[src/rtl/counter_sequencer.sv]
// counter_sequencer: arms and sequences the PWM/timer main counter.
// Shadow copies of period/duty are updated only at a period boundary,
// so reprogramming never glitches a running period. It also detects
// one-shot completion and raises a sticky interrupt.
//
//   state | meaning
//   ------+-----------------------------------------------------------
//   IDLE  | counter held in clear; waits for ctrl_en with period != 0
//   ARM   | one-cycle settle after the shadows load; counter still clear
//   RUN   | counter enabled; shadows reload only on wrap
//   DONE  | one-shot timer finished; waits for ctrl_en to drop
module counter_sequencer #(
  parameter int WIDTH = 16
) (
  input  logic             i_wb_clk,
  input  logic             i_wb_rst_n,
  input  logic             tick,
  input  logic             ctrl_en,
  input  logic             mode,
  input  logic             timer_mode,
  input  logic             irq_clr,
  input  logic             reg_wr_stb,
  input  logic [WIDTH-1:0] period_reg,
  input  logic [WIDTH-1:0] duty_reg,
  input  logic [WIDTH-1:0] counter,
  output logic             counter_en,
  output logic             sw_rst,
  output logic [WIDTH-1:0] period_act,
  output logic [WIDTH-1:0] duty_act,
  output logic             irq,
  output logic             done,
  output logic             cfg_err,
  output logic [1:0]       state
);

  typedef enum logic [1:0] {
    IDLE = 2'd0,
    ARM  = 2'd1,
    RUN  = 2'd2,
    DONE = 2'd3
  } state_t;

  state_t           state_q, state_d;
  logic [WIDTH-1:0] period_act_q, period_act_d;
  logic [WIDTH-1:0] duty_act_q, duty_act_d;
  logic             mode_q, mode_d;       // latched ctrl mode: 1 = PWM
  logic             tmode_q, tmode_d;     // latched timer mode: 1 = continuous
  logic             pending_q, pending_d; // register write awaiting the next wrap
  logic             irq_q, irq_d;
  logic             cfg_err_q, cfg_err_d;

  logic [WIDTH-1:0] last;
  logic             wrap;

  // Terminal count of the main counter: PWM counts 0..P-1, timer 0..P.
  always_comb begin
    last = mode_q ? (period_act_q - WIDTH'(1)) : period_act_q;
    wrap = tick && (counter == last);
  end

  // Next-state, shadow and interrupt logic.
  always_comb begin
    state_d      = state_q;
    period_act_d = period_act_q;
    duty_act_d   = duty_act_q;
    mode_d       = mode_q;
    tmode_d      = tmode_q;
    pending_d    = pending_q;
    irq_d        = irq_q;
    cfg_err_d    = 1'b0;

    if (irq_clr) begin
      irq_d = 1'b0;
    end

    unique case (state_q)
      IDLE: begin
        pending_d = 1'b0;
        if (ctrl_en) begin
          if (period_reg != '0) begin
            state_d      = ARM;
            period_act_d = period_reg;
            duty_act_d   = duty_reg;
            mode_d       = mode;
            tmode_d      = timer_mode;
          end else begin
            cfg_err_d = 1'b1;
          end
        end
      end
      ARM: begin
        state_d = ctrl_en ? RUN : IDLE;
      end
      RUN: begin
        if (!ctrl_en) begin
          state_d   = IDLE;
          pending_d = 1'b0;
        end else if (wrap) begin
          // A write landing on the wrap cycle is picked up right away.
          if (pending_q || reg_wr_stb) begin
            period_act_d = period_reg;
            duty_act_d   = duty_reg;
          end
          pending_d = 1'b0;
          if (!mode_q) begin
            irq_d = 1'b1;
            if (!tmode_q) begin
              state_d = DONE;
            end
          end
        end else if (reg_wr_stb) begin
          pending_d = 1'b1;
        end
      end
      DONE: begin
        if (!ctrl_en) begin
          state_d = IDLE;
        end
      end
      default: state_d = IDLE;
    endcase
  end

  // State and shadow registers.
  always_ff @(posedge i_wb_clk or negedge i_wb_rst_n) begin
    if (!i_wb_rst_n) begin
      state_q      <= IDLE;
      period_act_q <= '0;
      duty_act_q   <= '0;
      mode_q       <= 1'b0;
      tmode_q      <= 1'b0;
      pending_q    <= 1'b0;
      irq_q        <= 1'b0;
      cfg_err_q    <= 1'b0;
    end else begin
      state_q      <= state_d;
      period_act_q <= period_act_d;
      duty_act_q   <= duty_act_d;
      mode_q       <= mode_d;
      tmode_q      <= tmode_d;
      pending_q    <= pending_d;
      irq_q        <= irq_d;
      cfg_err_q    <= cfg_err_d;
    end
  end

  // Counter controls decode straight from the registered state.
  assign counter_en = (state_q == RUN);
  assign sw_rst     = (state_q != RUN);
  assign done       = (state_q == DONE);
  assign period_act = period_act_q;
  assign duty_act   = duty_act_q;
  assign irq        = irq_q;
  assign cfg_err    = cfg_err_q;
  assign state      = state_q;

endmodule

[config.mk]
export PLATFORM = asap7
export DESIGN_NAME = counter_sequencer
export DESIGN_NICKNAME = d
export VERILOG_FILES = /design/src/rtl/counter_sequencer.sv
export SDC_FILE = /design/constraint.sdc
export NUM_CORES = 1
export LEC_CHECK = 0
export ABC_AREA = 1
export BUFFER_PORTS_ARGS = -buffer_cell BUFx4_ASAP7_75t_R
export CAP_MARGIN = 20
export CORE_MARGIN = 1.5
export CORE_UTILIZATION = 45
export CORNER = WC
export CTS_BUF_LIST = BUFx8_ASAP7_75t_R BUFx16f_ASAP7_75t_R
export DETAILED_ROUTE_END_ITERATION = 8
export PLACE_DENSITY = 0.78
export SYNTH_ARGS = -nofsm -noshare
export SYNTH_HDL_FRONTEND = slang
export SYNTH_SLANG_ARGS = --single-unit
[constraint.sdc]
# times in ps, capacitances in fF
create_clock -name i_wb_clk -period 625 [get_ports i_wb_clk]
set_input_delay 62.5 -clock i_wb_clk [delete_from_list [all_inputs] [get_ports i_wb_clk]]
set_output_delay 62.5 -clock i_wb_clk [all_outputs]
set_load 2 [all_outputs]
==> results.cfg <==
[sta]
clock_skew_ps = 3.00
post-route-min-period_ps = 604
post-route-period-util_pct = 96.7
hold_viol_final = 0
setup_violations = 0
setup-tns-final_ps = 0
setup_slack_ps = 20.7
grt_setup_unrepaired = no
slew_headroom_pct = 33.4
worstMarginPinSlew_ps = 213
timing.fmax_mhz = 1650
timing.hold.ws_ps = 12.2
drv_slew = 0

[die]
fp.dieArea_um2 = 195
coreArea_um2 = 118
die_height_um = 13.9
initial_core_util_pct = 45.8
rows = 40
die_w_um = 13.9
io_pins = 95

[yosys]
ys_warn_count = 1
avgSynthCellArea_um2 = 0.142
seq_area_frac_synth_pct = 27.4
netlist_area_um2 = 53.9
yosys.area_share.simple_pct = 42.2
ys_types = 29
synth-xor-area-share_pct = 7.16
yosys_register_bits = 39
synth_comb_area_leader = simple AND/OR/NAND/NOR gates
synth_adder_area_share_pct = 0
syn_inst = 380
synth-compound-area-share_pct = 13.2

[hold_path]
hp-class = in -> reg

[critical_path]
cp-end-kind = flip-flop
reg2reg_depth = 13
ff2ff_setup_slack_ps = 21
r2r-end = duty_act[7]$_DFFE_PN0P_
crit_arrival_ps = 641
cp_max_fo = 13
worstSetupStartpointType = flip-flop
crit_start = period_act[0]$_DFFE_PN0P_
rr_startpoint = period_act[0]$_DFFE_PN0P_
worstSetupPathType = reg -> reg
crit_required_ps = 662
crit_end = duty_act[7]$_DFFE_PN0P_

[clock_tree]
clk_latency_ps = 67
clkTransAtPathRegs_ps = 22
numCtsBuffers = 5
cts.sinks = 39
cts_root_buffer = BUFx8
tritoncts = built
htreeDepth = 2
ctsLongestPathBuffers = 2

[global_route]
grt_max_degree = 40
grt_util_all_layers_pct = 7.22
grt_pass1_wl_mm = 1.82
grt_pass1_vias = 3742
grt_overflow = 0

[power_and_ir_drop]
power_density_nw_per_um2 = 7760
power.leakage_nw = 639
finalPower_mw = 0.527
irDropWorstVdd_uv = 3840

[finish]
utilization_pct = 57.6
nets = 576
syn_to_final_growth_pct = 25.8
drive_gt1_share_pct = 39.9
diodes = 0
design_area_um2 = 67.9
layout.cells.non_filler = 599

[detailed_routing]
drc = 0
num_vias = 3619
routed_wl_mm = 1.11
vias_per_cell = 6.04
wire_per_inst_um = 1.85
drt_iter0_markers = 47
dr.pass1.iters = 3
ant_nets = 0

[placement]
dpl.hpwl_um = 941
placed_cell_area_um2 = 66.3
place.gp.congestion = 0.544
portBuffers = 94
dp.cells = 589
pre_cts_ws_ps = 10.9

[run]
maxCapViolations = 0

[run_status]
status = complete, no violations
logic make-up after synthesis:
family                    count (synthesis)
and+or+nand+nor                         170
buffers and inverters                    83
AOI/OAI and AO/OA                        63
DFF                                      39
xor gates and xnor gates                 24
other                                     1
state kept, by name (all words and copies together), names as in the netlist:
signal	flops
cfg_err	1
period_act	16
state	2
pending_q	1
tmode_q	1
irq	1
duty_act	16
mode_q	1
cells in the final DEF, fill, tap and decap left out, types with 6 or more instances in the layout:
| master | count |
|---|---|
| NOR2x1 | 30 |
| NAND2x1 | 25 |
| AND2x2 | 6 |
| BUFx4 | 94 |
| NAND3x2 | 12 |
| NAND3x1 | 36 |
| DFFASRHQNx1 | 39 |
| AND3x1 | 6 |
| TIEHIx1 | 39 |
| XOR2x2 | 14 |
| INVx1 | 62 |
| XNOR2x2 | 9 |
| AO21x1 | 6 |
| AOI21x1 | 11 |
| BUFx2 | 10 |
| NAND2x2 | 37 |
| OAI21x1 | 43 |
how the worst min path moves through the flow:
stage	endpoint	cells after the start	slack, ps	from
floorplan	cfg_err$_DFF_PN0_	0	34	i_wb_rst_n
global placement	irq$_DFF_PN0_	1	83	irq$_DFF_PN0_
detailed placement	irq$_DFF_PN0_	1	84	irq$_DFF_PN0_
CTS	irq$_DFF_PN0_	2	12	irq_clr
global route	irq$_DFF_PN0_	2	11	irq_clr
finish	irq$_DFF_PN0_	2	12	irq_clr
final cells by class:
type	instances	area, um2
clock buffer	5	0.875
clock inverter	1	0.0437
fill	613	50.0
inverter	67	3.06
multi-input combinational	257	33.8
sequential	39	14.8
tap	80	2.33
tie	39	1.71
timing repair buffer	111	11.3
synthesized netlist by cell type:
cell type	instances	area, um2
AND2x2	6	0.525
AND3x1	6	0.525
AO21x1	6	0.525
AOI21x1	11	1.28
BUFx12f	4	1.05
BUFx2	5	0.365
BUFx4	2	0.204
BUFx5	1	0.117
BUFx6f	4	0.583
DFFASRHQNx1	39	14.8
INVx1	62	2.71
INVx2	4	0.233
INVx4	1	0.0875
NAND2x1	25	2.19
NAND2x2	37	5.39
NAND3x1	36	5.77
NAND3x2	12	3.50
NOR2x1	30	2.62
NOR2x2	4	0.583
NOR3x1	5	0.802
OA211x2	1	0.117
OA21x2	2	0.204
OAI21x1	43	5.02
OR3x1	5	0.437
OR4x1	4	0.408
TIEHIx1	1	0.0437
XNOR2x1	1	0.175
XNOR2x2	9	1.44
XOR2x2	14	2.25
where the power goes:
| part | internal [mW] | switching, mW |
|---|---|---|
| logic | 0.163 | 0.206 |
| registers | 0.0937 | 0.0229 |
| clock network | 0.0215 | 0.0187 |
routing by layer:
layer / global-route usage [%] / routed length [um]
M2: 13.3 / 344
M6: 0 / 0
M7: 0 / 0
M3: 15.7 / 580
M4: 3.56 / 120
M5: 2.62 / 62
critical path: stages, from the launching register on:
cell and delay [ps]:
DFFASRHQNx1 132, NAND2x2 46, NOR2x2 39, NAND2x2 32, NOR2x2 25, NAND2x2 28, NOR2x1 26, XOR2x2 48
NAND2x1 24, NOR2x1 28, AOI21x1 30, BUFx5 58, OAI21x1 27, NAND2x2 27
repair_timing:
action,4_1_cts,5_1_grt
setup endpoints to repair,0,32
setup buffers,0,4
resized for setup,0,8
hold buffers,0,0
Note: power is estimated with default switching activity, not from simulation.
